[src/rtl/gfx_pkg.sv]
// gfx_pkg: definitions shared by the guitar effect sequencer files.
//   - Avalon-MM register addresses of the effect register block
//   - STATUS_DONE_BIT: STATUS bit that flags a finished sample
//   - gfx_state_e: sequencer FSM states
package gfx_pkg;

  localparam int AVM_ADDR_W = 5;

  localparam logic [AVM_ADDR_W-1:0] ADDR_GAIN   = 5'd1;
  localparam logic [AVM_ADDR_W-1:0] ADDR_BOOST  = 5'd2;
  localparam logic [AVM_ADDR_W-1:0] ADDR_STATUS = 5'd3;
  localparam logic [AVM_ADDR_W-1:0] ADDR_OUTPUT = 5'd5;
  localparam logic [AVM_ADDR_W-1:0] ADDR_INPUT  = 5'd6;

  localparam int STATUS_DONE_BIT = 0;

  typedef enum logic [3:0] {
    ST_IDLE,
    ST_CFG_GAIN,
    ST_CFG_BOOST,
    ST_WR_IN,
    ST_RD_STAT,
    ST_WAIT_STAT,
    ST_RD_OUT,
    ST_WAIT_OUT,
    ST_PUSH
  } gfx_state_e;

endpackage

[src/rtl/gfx_effect_sequencer_if.sv]
// gfx_effect_sequencer_if: sample streams and Avalon-MM master bus of the
// effect sequencer.
//   smp_in_*   : input sample ready/valid stream (signed samples)
//   smp_out_*  : processed sample ready/valid stream
//   avm_*      : Avalon-MM master towards the effect register block
// Modports: master = sequencer side, slave = codec/effect side.
interface gfx_effect_sequencer_if #(
  parameter int SAMPLE_W = 16
);
  import gfx_pkg::*;

  logic                       smp_in_valid;
  logic                       smp_in_ready;
  logic signed [SAMPLE_W-1:0] smp_in_data;

  logic                       smp_out_valid;
  logic                       smp_out_ready;
  logic        [SAMPLE_W-1:0] smp_out_data;

  logic [AVM_ADDR_W-1:0]      avm_address;
  logic                       avm_write;
  logic                       avm_read;
  logic [31:0]                avm_writedata;
  logic [31:0]                avm_readdata;

  modport master (
    input  smp_in_valid, smp_in_data, smp_out_ready, avm_readdata,
    output smp_in_ready, smp_out_valid, smp_out_data,
           avm_address, avm_write, avm_read, avm_writedata
  );

  modport slave (
    output smp_in_valid, smp_in_data, smp_out_ready, avm_readdata,
    input  smp_in_ready, smp_out_valid, smp_out_data,
           avm_address, avm_write, avm_read, avm_writedata
  );

endinterface

[src/rtl/gfx_poll_counter.sv]
// gfx_poll_counter: counts STATUS polls of the current sample.
//   clk, reset : clock, asynchronous active-low reset
//   clr        : return the count to zero (has priority over inc)
//   inc        : count one more unsuccessful poll
//   at_last    : one more increment makes the count reach POLL_LIMIT
module gfx_poll_counter #(
  parameter int POLL_LIMIT = 255
) (
  input  logic clk,
  input  logic reset,
  input  logic clr,
  input  logic inc,
  output logic at_last
);

  localparam int CNT_W = $clog2(POLL_LIMIT + 1);
  localparam logic [CNT_W-1:0] CNT_LAST = CNT_W'(POLL_LIMIT - 1);

  logic [CNT_W-1:0] cnt_q, cnt_d;

  always_comb begin
    cnt_d = cnt_q;
    if (clr)      cnt_d = '0;
    else if (inc) cnt_d = cnt_q + 1'b1;
  end

  always_ff @(posedge clk or negedge reset) begin
    if (!reset) cnt_q <= '0;
    else        cnt_q <= cnt_d;
  end

  assign at_last = (cnt_q == CNT_LAST);

endmodule

[src/rtl/gfx_effect_sequencer.sv]
// gfx_effect_sequencer: per-sample Avalon-MM master for the guitar effect.
// Writes each input sample to INPUT, polls STATUS until done, reads OUTPUT
// and streams the result out. Gain/boost updates are shadowed and written
// only between samples.
//   clk, reset     : clock, asynchronous active-low reset
//   bus            : sample streams + Avalon-MM master (interface, master)
//   cfg_update     : pulse, latch cfg_gain / cfg_boost into shadows
//   cfg_gain/boost : new gain / boost values
//   err_clr        : clears timeout_err
//   bypass         : only with GFX_SEQ_BYPASS_EN; route samples around
//                    the effect without bus access
//   busy           : FSM not in IDLE
//   timeout_err    : sticky, STATUS never reported done within POLL_LIMIT
// Build option: define GFX_SEQ_BYPASS_EN to add the bypass port.
module gfx_effect_sequencer
  import gfx_pkg::*;
#(
  parameter int SAMPLE_W   = 16,
  parameter int POLL_LIMIT = 255
) (
  input  logic        clk,
  input  logic        reset,
  gfx_effect_sequencer_if.master bus,
  input  logic        cfg_update,
  input  logic [31:0] cfg_gain,
  input  logic [31:0] cfg_boost,
  input  logic        err_clr,
`ifdef GFX_SEQ_BYPASS_EN
  input  logic        bypass,
`endif
  output logic        busy,
  output logic        timeout_err
);

  function automatic logic [31:0] sign_ext(input logic signed [SAMPLE_W-1:0] s);
    return 32'(s);
  endfunction

  gfx_state_e            state_q, state_d;
  logic [AVM_ADDR_W-1:0] avm_address_q, avm_address_d;
  logic                  avm_write_q, avm_write_d;
  logic                  avm_read_q, avm_read_d;
  logic [31:0]           avm_writedata_q, avm_writedata_d;
  logic                  smp_in_ready_q, smp_in_ready_d;
  logic                  smp_out_valid_q, smp_out_valid_d;
  logic [SAMPLE_W-1:0]   smp_out_data_q, smp_out_data_d;
  logic                  busy_q, busy_d;
  logic                  timeout_err_q, timeout_err_d;
  logic [31:0]           gain_sh_q, gain_sh_d;
  logic [31:0]           boost_sh_q, boost_sh_d;
  logic                  cfg_pending_q, cfg_pending_d;

  logic cnt_clr, cnt_inc, cnt_at_last, timeout_set;
  logic unused_rd_hi;

  assign unused_rd_hi = ^bus.avm_readdata[31:SAMPLE_W];

  gfx_poll_counter #(.POLL_LIMIT(POLL_LIMIT)) u_poll_cnt (
    .clk     (clk),
    .reset   (reset),
    .clr     (cnt_clr),
    .inc     (cnt_inc),
    .at_last (cnt_at_last)
  );

  always_comb begin
    state_d         = state_q;
    avm_address_d   = avm_address_q;
    avm_write_d     = 1'b0;
    avm_read_d      = 1'b0;
    avm_writedata_d = avm_writedata_q;
    smp_out_valid_d = smp_out_valid_q;
    smp_out_data_d  = smp_out_data_q;
    cfg_pending_d   = cfg_pending_q;
    cnt_clr         = 1'b0;
    cnt_inc         = 1'b0;
    timeout_set     = 1'b0;

    // Shadows resolve first so a config write issued this cycle already
    // carries a same-cycle update (latest value wins).
    gain_sh_d  = cfg_update ? cfg_gain  : gain_sh_q;
    boost_sh_d = cfg_update ? cfg_boost : boost_sh_q;

    // Outputs are registered: strobes/address are set up on the transition
    // into the state that owns the bus cycle.
    case (state_q)
      ST_IDLE: begin
        if (cfg_pending_q) begin
          state_d         = ST_CFG_GAIN;
          avm_write_d     = 1'b1;
          avm_address_d   = ADDR_GAIN;
          avm_writedata_d = gain_sh_d;
        end else if (bus.smp_in_valid && smp_in_ready_q) begin
          cnt_clr = 1'b1;
`ifdef GFX_SEQ_BYPASS_EN
          if (bypass) begin
            state_d         = ST_PUSH;
            smp_out_valid_d = 1'b1;
            smp_out_data_d  = bus.smp_in_data;
          end else
`endif
          begin
            state_d         = ST_WR_IN;
            avm_write_d     = 1'b1;
            avm_address_d   = ADDR_INPUT;
            avm_writedata_d = sign_ext(bus.smp_in_data);
          end
        end
      end
      ST_CFG_GAIN: begin
        state_d         = ST_CFG_BOOST;
        avm_write_d     = 1'b1;
        avm_address_d   = ADDR_BOOST;
        avm_writedata_d = boost_sh_d;
      end
      ST_CFG_BOOST: begin
        state_d       = ST_IDLE;
        cfg_pending_d = 1'b0;
      end
      ST_WR_IN: begin
        state_d       = ST_RD_STAT;
        avm_read_d    = 1'b1;
        avm_address_d = ADDR_STATUS;
      end
      ST_RD_STAT: state_d = ST_WAIT_STAT;
      ST_WAIT_STAT: begin
        if (bus.avm_readdata[STATUS_DONE_BIT]) begin
          state_d       = ST_RD_OUT;
          avm_read_d    = 1'b1;
          avm_address_d = ADDR_OUTPUT;
          cnt_clr       = 1'b1;
        end else if (cnt_at_last) begin
          state_d     = ST_IDLE;
          timeout_set = 1'b1;
          cnt_clr     = 1'b1;
        end else begin
          state_d       = ST_RD_STAT;
          avm_read_d    = 1'b1;
          avm_address_d = ADDR_STATUS;
          cnt_inc       = 1'b1;
        end
      end
      ST_RD_OUT: state_d = ST_WAIT_OUT;
      ST_WAIT_OUT: begin
        state_d         = ST_PUSH;
        smp_out_valid_d = 1'b1;
        smp_out_data_d  = bus.avm_readdata[SAMPLE_W-1:0];
      end
      ST_PUSH: begin
        if (bus.smp_out_ready) begin
          state_d         = ST_IDLE;
          smp_out_valid_d = 1'b0;
        end
      end
      default: state_d = ST_IDLE;
    endcase

    // A pulse in any state (including CFG_BOOST) leaves an update pending.
    if (cfg_update) cfg_pending_d = 1'b1;

    if (timeout_set)  timeout_err_d = 1'b1;
    else if (err_clr) timeout_err_d = 1'b0;
    else              timeout_err_d = timeout_err_q;

    busy_d         = (state_d != ST_IDLE);
    smp_in_ready_d = (state_d == ST_IDLE) && !cfg_pending_d;
  end

  // State / registered outputs
  always_ff @(posedge clk or negedge reset) begin
    if (!reset) begin
      state_q         <= ST_IDLE;
      avm_address_q   <= '0;
      avm_write_q     <= 1'b0;
      avm_read_q      <= 1'b0;
      avm_writedata_q <= '0;
      smp_in_ready_q  <= 1'b0;
      smp_out_valid_q <= 1'b0;
      smp_out_data_q  <= '0;
      busy_q          <= 1'b0;
      timeout_err_q   <= 1'b0;
      gain_sh_q       <= '0;
      boost_sh_q      <= '0;
      cfg_pending_q   <= 1'b0;
    end else begin
      state_q         <= state_d;
      avm_address_q   <= avm_address_d;
      avm_write_q     <= avm_write_d;
      avm_read_q      <= avm_read_d;
      avm_writedata_q <= avm_writedata_d;
      smp_in_ready_q  <= smp_in_ready_d;
      smp_out_valid_q <= smp_out_valid_d;
      smp_out_data_q  <= smp_out_data_d;
      busy_q          <= busy_d;
      timeout_err_q   <= timeout_err_d;
      gain_sh_q       <= gain_sh_d;
      boost_sh_q      <= boost_sh_d;
      cfg_pending_q   <= cfg_pending_d;
    end
  end

  assign bus.avm_address   = avm_address_q;
  assign bus.avm_write     = avm_write_q;
  assign bus.avm_read      = avm_read_q;
  assign bus.avm_writedata = avm_writedata_q;
  assign bus.smp_in_ready  = smp_in_ready_q;
  assign bus.smp_out_valid = smp_out_valid_q;
  assign bus.smp_out_data  = smp_out_data_q;
  assign busy              = busy_q;
  assign timeout_err       = timeout_err_q;

endmodule

[src/flat_wrapper.sv]
// flat-port wrapper written by rule: the top's interface ports become plain ports
module gfx_effect_sequencer_flat import gfx_pkg::*;
#(
  parameter int SAMPLE_W   = 16,
  parameter int POLL_LIMIT = 255
)
  (clk, reset, cfg_update, cfg_gain, cfg_boost, err_clr, busy, timeout_err, bus_smp_in_valid, bus_smp_in_data, bus_smp_out_ready, bus_avm_readdata, bus_smp_in_ready, bus_smp_out_valid, bus_smp_out_data, bus_avm_address, bus_avm_write, bus_avm_read, bus_avm_writedata);
  gfx_effect_sequencer_if #(.SAMPLE_W(SAMPLE_W)) bus_i ();
  input  logic clk;
  input  logic reset;
  input  logic cfg_update;
  input  logic [31:0] cfg_gain;
  input  logic [31:0] cfg_boost;
  input  logic err_clr;
  output logic busy;
  output logic timeout_err;
  input wire logic [$bits(bus_i.smp_in_valid)-1:0] bus_smp_in_valid;
  input wire logic [$bits(bus_i.smp_in_data)-1:0] bus_smp_in_data;
  input wire logic [$bits(bus_i.smp_out_ready)-1:0] bus_smp_out_ready;
  input wire logic [$bits(bus_i.avm_readdata)-1:0] bus_avm_readdata;
  output wire logic [$bits(bus_i.smp_in_ready)-1:0] bus_smp_in_ready;
  output wire logic [$bits(bus_i.smp_out_valid)-1:0] bus_smp_out_valid;
  output wire logic [$bits(bus_i.smp_out_data)-1:0] bus_smp_out_data;
  output wire logic [$bits(bus_i.avm_address)-1:0] bus_avm_address;
  output wire logic [$bits(bus_i.avm_write)-1:0] bus_avm_write;
  output wire logic [$bits(bus_i.avm_read)-1:0] bus_avm_read;
  output wire logic [$bits(bus_i.avm_writedata)-1:0] bus_avm_writedata;
  assign bus_i.smp_in_valid = bus_smp_in_valid;
  assign bus_i.smp_in_data = bus_smp_in_data;
  assign bus_i.smp_out_ready = bus_smp_out_ready;
  assign bus_i.avm_readdata = bus_avm_readdata;
  assign bus_smp_in_ready = bus_i.smp_in_ready;
  assign bus_smp_out_valid = bus_i.smp_out_valid;
  assign bus_smp_out_data = bus_i.smp_out_data;
  assign bus_avm_address = bus_i.avm_address;
  assign bus_avm_write = bus_i.avm_write;
  assign bus_avm_read = bus_i.avm_read;
  assign bus_avm_writedata = bus_i.avm_writedata;
  gfx_effect_sequencer #(.SAMPLE_W(SAMPLE_W), .POLL_LIMIT(POLL_LIMIT)) u_core (.clk(clk), .reset(reset), .bus(bus_i), .cfg_update(cfg_update), .cfg_gain(cfg_gain), .cfg_boost(cfg_boost), .err_clr(err_clr), .busy(busy), .timeout_err(timeout_err));
endmodule
[config.mk]
export PLATFORM = ihp-sg13g2
export DESIGN_NAME = gfx_effect_sequencer_flat
export DESIGN_NICKNAME = d
export VERILOG_FILES = /design/src/rtl/gfx_pkg.sv /design/src/rtl/gfx_effect_sequencer_if.sv /design/src/rtl/gfx_poll_counter.sv /design/src/rtl/gfx_effect_sequencer.sv /design/src/flat_wrapper.sv
export SDC_FILE = /design/constraint.sdc
export NUM_CORES = 1
export LEC_CHECK = 0
export BUFFER_PORTS_ARGS = -buffer_cell sg13g2_buf_4
export CAP_MARGIN = 10
export CORE_MARGIN = 22
export CORE_UTILIZATION = 31
export DETAILED_ROUTE_END_ITERATION = 12
export GPL_TIMING_DRIVEN = 0
export PLACE_DENSITY = 0.51
export SYNTH_ARGS = -nofsm -noshare
export SYNTH_HDL_FRONTEND = slang
export SYNTH_SLANG_ARGS = --single-unit
[constraint.sdc]
create_clock -name clk -period 1.4 [get_ports clk]
set_clock_uncertainty 0.1 [all_clocks]
set_input_delay 0.28 -clock clk [delete_from_list [all_inputs] [get_ports clk]]
set_output_delay 0.28 -clock clk [all_outputs]
set_load 0.01 [all_outputs]
==> results of run 1 <==
[cell usage in the layout, fill, tap and decap left out, drive strengths merged, types with 5 or more instances in the layout]
| master | count |
|---|---|
| buf | 306 |
| dfrbpq | 134 |
| mux2 | 68 |
| a21oi | 63 |
| dlygate4sd3 | 51 |
| nor2 | 47 |
| nor2b | 37 |
| inv | 30 |
| and2 | 20 |
| a22oi | 18 |
| a221oi | 15 |
| nand2 | 13 |
| o21ai | 12 |
| nand2b | 7 |
| nand4 | 6 |
| nand3 | 5 |
[power groups by stage]
stage                     combinational [mW]  sequential, mW  clock (mW)
after floorplan                         1.89            7.12           0
after global placement                  3.84            7.07           0
after detailed placement                4.04            7.09           0
after CTS                               4.29            7.07        4.85
after global routing                    4.84            7.14        5.05
final                                   4.42            7.06        4.80
[routing by layer]
metal / routed length (um) / GRT usage [%] / vias up
Metal5: 0 / 0 / -
Metal4: 312 / 0.0572 / 0
Metal3: 12600 / 11.2 / 53
Metal2: 15200 / 17.1 / 2295
Metal1: - / - / 2589
[worst max-delay path: cells and delay by family (launching register included)]
family	cells	cell delay, ns
and+or+nand+nor	2	0.23
DFF	1	0.17
AOI/OAI and AO/OA	2	0.19
buffers and inverters	4	0.49
[metrics by stage]
| step | cell area [um2] | util [%] |
|---|---|---|
| finish | 16100 | 46.7 |
| global route | 16100 | 46.7 |
| CTS | 15800 | 45.7 |
| detailed placement | 13400 | 39.0 |
| global placement | 13100 | 37.9 |
| floorplan | 10800 | - |
[path summary, 6_finish.rpt]
| kind | slack (ns) | startpoint | cells past startpoint | end |
|---|---|---|---|---|
| max | 0.09 | u_core.state_q[0] | 8 | u_core.bus.avm_writedata[26] |
| min | 0.02 | cfg_gain[14] | 2 | u_core.gain_sh_q[14] |
| max reg2reg | 0.09 | u_core.state_q[0] | 8 | u_core.bus.avm_writedata[26] |
| min reg2reg | 0.20 | u_core.timeout_err | 2 | u_core.timeout_err |
| max in group asynchronous | 0.43 | reset | 4 | u_core.bus.avm_writedata[11] |
| min in group asynchronous | 0.19 | reset | 2 | u_core.u_poll_cnt.cnt_q[3] |
[sequential cells by signal, indices dropped and copies added (netlist names)]
signal / cells
u_core.busy: 1
u_core.timeout_err: 1
u_core.bus.smp_in_ready: 1
u_core.u_poll_cnt.cnt_q: 8
u_core.gain_sh_q: 32
u_core.bus.avm_writedata: 32
u_core.bus.smp_out_data: 16
u_core.bus.avm_write: 1
u_core.bus.avm_read: 1
u_core.state_q: 4
u_core.boost_sh_q: 32
u_core.bus.avm_address: 3
u_core.cfg_pending_q: 1
u_core.bus.smp_out_valid: 1
[what timing repair did]
action / in CTS / in global routing
hold buffers: 39 / 12
pin swaps: 2 / 4
gates resized for setup: 29 / 24
endpoints found under the setup margin: 44 / 51
cloned: 0 / 0
setup buffers: 5 / 5
hold endpoints to repair: 39 / 12
[final cells by class]
| cell class | count | area (um2) | share of cell area [%] |
|---|---|---|---|
| Sequential cell | 134 | 6560 | 40.7 |
| Clock buffer | 49 | 1500 | 9.34 |
| Inverter | 24 | 131 | 0.811 |
| Clock inverter | 6 | 32.7 | 0.203 |
| Timing Repair Buffer | 268 | 3690 | 22.9 |
| Multi-Input combinational cell | 332 | 3780 | 23.5 |
| Tie cell | 2 | 14.5 | 0.0901 |
| Buffer | 40 | 392 | 2.43 |
[cells by family (layout without fill, tap and decap cells)]
group	count (synthesis)	in the layout	share of synthesized area [%]
muxes	68	68	11.4
other	1	2	0.0672
DFF	134	134	60.7
and+or+nand+nor	148	148	12.0
buffers and inverters	66	387	4.58
xor gates and xnor gates	4	4	0.537
AOI/OAI and AO/OA	112	112	10.7
==> results.md, run 1 <==
- Final setup viols: 0
- Netlist Area Pre-Place: 10800 um2
- Worst Path Required: approximately 1.5 ns
- Die Area: about 53000 um2
- Outcome: finished, violations left
- Post-synth top area cell: dfrbpq_1
- Die Ht: roughly 230 um
- Top-count cell post-synth: dfrbpq_1
- Final hold slack: between 0.02 and 0.025 ns
- Crit path launch type: flip-flop
- Sw frac: 23.8%
- CTS clk-pin slew, worst paths: 0.03 ns
- Final Max Tran Viols: 0
- CTS H-tree lvls: 5
- Worst-skew pair later-pin latency: about 0.37 ns
- Area delta synth->final: 49.1%
- Ys Warns: 1
- Initial DRC Count: 174
- Layout Cells excl Fill: approximately 860
- Netlist cell types: 28
- Share of cells above drive strength 1: between 30 and 40%
- Via count: approximately 5000
- Sw Pwr: about 3.9 mW
- Drt drc: 0
- Pre-CTS setup slack: -0.456 ns
- Fmax: 761 MHz
- Buffers on Ports: 156
- Core box area: between 30000 and 40000 um2
- Ant. Diodes: 0
- Ys flop type: dfrbpq_1
- Max-fanout violation count: 1
- Pleak: about 1300 nW
- Clock Tree Root: buf_8
- Top post-synthesis cells by count: dfrbpq_1 (134), mux2_1 (68), a21oi_1 (61), nor2_1 (47), nor2b_1 (37)
- Max clock buf depth: 3
- Slew HR: 89.4%
- Internal Power: roughly 12 mW
- Failing checks: max-fanout violations
- Final setup TNS: 0 ns
- Register area share after synthesis: between 60 and 70%
- Mapped Cells: between 500 and 600
- Router iterations before antenna repair: 4
- Most frequent CP cell: buf_4
- Max stage delay cell, worst path: dfrbpq_1
- Tot Pwr: approximately 16 mW
- CTS sink count: ~130
- PwrDens: 1010 nW/um2
- First-pass GRT wire length: 41400 um
- #FFs+latches synth: ~130
- Initial antenna violation count: 0
- Worst setup path class: flip-flop to flip-flop
- Number of global-route vias before repair: 5404
- Ratio of final minimum period to clock period: about 94%
- CP Capture Type: flip-flop
- Vias per cell: ~5.8
- Final hold vios: 0
- DP Wirelength: 21800 um
- Final antenna-violating net count: 0
- TAP cells: 0
- Fillcell total: between 1500 and 2000
- Arr. time, crit path: around 1.5 ns
- Slack of the critical path: 0.0854 ns
- Cts bufs inserted: 49
- Top cell type's share of synthesized area: slightly above 60%
- Largest net degree at the start of global routing: 17
- Floorplan row count: between 40 and 50
- Syn avg cell area: 20.3 um2
- Routed WL: roughly 28000 um
- Post-layout min period: 1.31 ns
- GRT Total Usage: ~6.9%
- Placed Cells incl. Taps: ~740
- Ranking of synthesized cells by area: dfrbpq_1 (61%), mux2_1 (11%), a21oi_1 (5.1%), nor2_1 (3.2%), nor2b_1 (3.1%)
- Tightest Pin Transition: between 0.2 and 0.3 ns
- Peak VDD IR: roughly 0.01 V
- Routed len/inst: about 33 um
- Ports: around 180
- Portion of total power attributed to sequential cells: 43.4%
- Die Span X: between 200 and 250 um
- Cell Chain, Critical Path: buf_4 -> nor2b_2 -> and2_1 -> buf_4 -> buf_1 -> buf_4 -> a22oi_1 -> a21oi_1
- Maxcap violations: 0
- Combinational power share: 27.2%
- Max incr delay on CP: 0.17 ns
- Worst min path class: input port to flip-flop
- TritonCTS clock tree: built
- Top fanout value on the critical path: 8
- Gpl congestion: 0.549
- Layout net count: 969
- Total grt overflow: 0
- Clock share of power: 29.5%
- Initial Utilization: between 30% and 40%
No activity file was read; power rests on OpenSTA's default activity.
==> run 2: changes to the inputs <==
--- a/config.mk
+++ b/config.mk
@@ -9,6 +9,7 @@
 export CAP_MARGIN = 10
 export CORE_MARGIN = 22
 export CORE_UTILIZATION = 31
+export CTS_BUF_LIST = sg13g2_buf_2
 export DETAILED_ROUTE_END_ITERATION = 12
 export GPL_TIMING_DRIVEN = 0
 export PLACE_DENSITY = 0.51
==> results.md, run 2 (synthesized netlist as in run 1, its figures left out) <==
- Most frequent cells in the layout: buf_4 (171), dfrbpq_1 (132), dlygate4sd3_1 (97) (was buf_4 (170), dfrbpq_1 (134), mux2_1 (68))
- TAP cells: 0 (unchanged)
- Outcome: finished, violations left (unchanged)
- Initial Utilization: 31.3% (unchanged)
- Peak VDD IR: 0.00879 V (was 0.0100 V)
- Area delta synth->final: 46.4% (was 49.1%)
- PwrDens: 833 nW/um2 (was 1010 nW/um2)
- Max-fanout violation count: 1 (unchanged)
- Routed WL: 28700 um (was 28100 um)
- Worst setup path class: flip-flop to flip-flop (unchanged)
- Fillcell total: 2017 (was 1980)
- First-pass GRT wire length: 42600 um (was 41400 um)
- DRT Metal2 WL: 15600 um (was 15200 um)
- Ratio of final minimum period to clock period: 93.4% (was 93.9%)
- Footprint of the multi-input gates: 3780 um2 (about the same)
- Via count: 5147 (was 4937)
- CP Launch Point: u_core.state_q[2] (was u_core.state_q[0])
- Clock Tree Root: buf_2 (was buf_8)
- Die Ht: 231 um (unchanged)
- Ant. Diodes: 0 (unchanged)
- Initial DRC Count: 203 (was 174)
- Die Span X: 231 um (unchanged)
- Initial antenna violation count: 0 (unchanged)
- Final setup viols: 0 (unchanged)
- Gpl congestion: 0.549 (unchanged)
- Largest net degree at the start of global routing: 17 (unchanged)
- Metal4 wire length: 327 um (was 312 um)
- Routed len/inst: 31.8 um (was 32.9 um)
- DR WL Metal3: 12700 um (was 12600 um)
- Most common cell after layout, fill and taps aside: buf_4 (unchanged)
- RSZ-0062 raised after global routing: no
- TritonCTS clock tree: built (unchanged)
- DP Wirelength: 21800 um (unchanged)
- Share of cells above drive strength 1: 29.0% (was 30.4%)
- Pleak: 1300 nW (about the same)
- Worst Path Required: 1.60 ns (was 1.54 ns)
- Arr. time, crit path: 1.51 ns (was 1.45 ns)
- CTS clk-pin slew, worst paths: 0.05 ns (was 0.03 ns)
- Die Area: 53200 um2 (unchanged)
- Fmax: 765 MHz (was 761 MHz)
- Crit path launch type: flip-flop (unchanged)
- Layout Utilization: 45.9% (was 46.7%)
- Placed Area: 13400 um2 (unchanged)
- Floorplan row count: 49 (unchanged)
- Hold wc startpoint: cfg_update (was cfg_gain[14])
- Worst min path class: input port to flip-flop (unchanged)
- Ports: 177 (unchanged)
- Sequential Area: 6570 um2 (was 6560 um2)
- Layout net count: 1016 (was 969)
- Pre-CTS setup slack: -0.456 ns (unchanged)
- CTS sink count: 134 (unchanged)
- Buffers on Ports: 156 (unchanged)
- GRT Total Usage: 7.08% (was 6.93%)
- Tot Pwr: 13.2 mW (was 16.3 mW)
- CTS H-tree lvls: 5 (unchanged)
- Slack of the critical path: 0.0930 ns (was 0.0854 ns)
- Core box area: 34500 um2 (unchanged)
- Maxcap violations: 0 (unchanged)
- Router iterations before antenna repair: 4 (unchanged)
- Fin area: 15800 um2 (was 16100 um2)
- Final antenna-violating net count: 0 (unchanged)
- Drt drc: 0 (unchanged)
- Tightest Pin Transition: 0.258 ns (was 0.266 ns)
- Final hold vios: 0 (unchanged)
- CP Capture Type: flip-flop (unchanged)
- Vias per cell: 5.71 (was 5.77)
- Final Max Tran Viols: 0 (unchanged)
- Cts bufs inserted: 49 (unchanged)
- Worst-skew pair later-pin latency: 0.44 ns (was 0.37 ns)
- Total grt overflow: 0 (unchanged)
- Number of global-route vias before repair: 5600 (was 5404)
- DR top layer: Metal5 (was Metal4)
- Max clock buf depth: 3 (unchanged)
- Failing checks: max-fanout violations (unchanged)
- Top fanout value on the critical path: 8 (unchanged)
- Post-layout min period: 1.31 ns (about the same)
- Slew HR: 89.7% (was 89.4%)
- Critical R2R Launch: u_core.state_q[2] (was u_core.state_q[0])
[run 2: cell count changes in the layout (fill, tap and decap cells not counted), sizes merged]
| cell | previous run | this run |
|---|---|---|
| dlygate4sd3 | 51 | 97 |
| buf | 306 | 307 |
[run 2: worst paths after layout]
check / slack (ns) / depth (start not counted) / endpoint
setup / recovery: 0.09 / 8 / u_core.bus.avm_writedata[29]
min in group asynchronous: 0.12 / 2 / u_core.u_poll_cnt.cnt_q[3]
hold / removal: 0.07 / 2 / u_core.gain_sh_q[18]
setup reg to reg: 0.09 / 8 / u_core.bus.avm_writedata[29]
hold reg to reg: 0.21 / 2 / u_core.timeout_err
max in group asynchronous: 0.49 / 4 / u_core.bus.avm_writedata[11]
[run 2: power by group]
| group | internal (mW) | switching (mW) |
|---|---|---|
| Combinational | 2.41 | 2.06 |
| Clock | 0.700 | 0.964 |
| Sequential | 6.63 | 0.402 |
| Total | 9.74 | 3.43 |
[run 2: cell type report]
class / instances / area share, %
Sequential cell: 134 / 41.5
Timing Repair Buffer: 316 / 28.1
Multi-Input combinational cell: 332 / 23.9
Clock buffer: 49 / 2.81
Buffer: 39 / 2.52
Inverter: 24 / 0.826
Clock inverter: 6 / 0.206
Tie cell: 2 / 0.0918
[run 2: routing by layer]
layer / global-route usage, % / up-vias
Metal5: 0 / -
Metal1: - / 2673
Metal3: 11.2 / 63
Metal4: 0 / 2
Metal2: 17.8 / 2409
[run 2: worst max-delay path, stage by stage (launching register included)]
cell and delay [ns]:
dfrbpq_1 0.20, buf_8 0.09, nor2_2 0.11, and2_1 0.12, buf_2 0.13, buf_2 0.12
buf_4 0.14, a22oi_1 0.09, a21oi_1 0.09
[run 2: metrics by stage]
stage	hold WS, ns	TNS [ns]	instances
finish	0.0734	0	902
global route	0.00789	0	902
CTS	0.00308	0	892
detailed placement	0.202	-17.13	741
global placement	0.186	-19.57	690
floorplan	0.187	0	534
[run 2: what timing repair did]
item,4_1_cts,5_1_grt
pin swaps,1,6
hold endpoints to repair,97,5
setup endpoints to repair,44,45
hold buffers,92,5
setup buffers,5,7
gates resized for setup,34,22
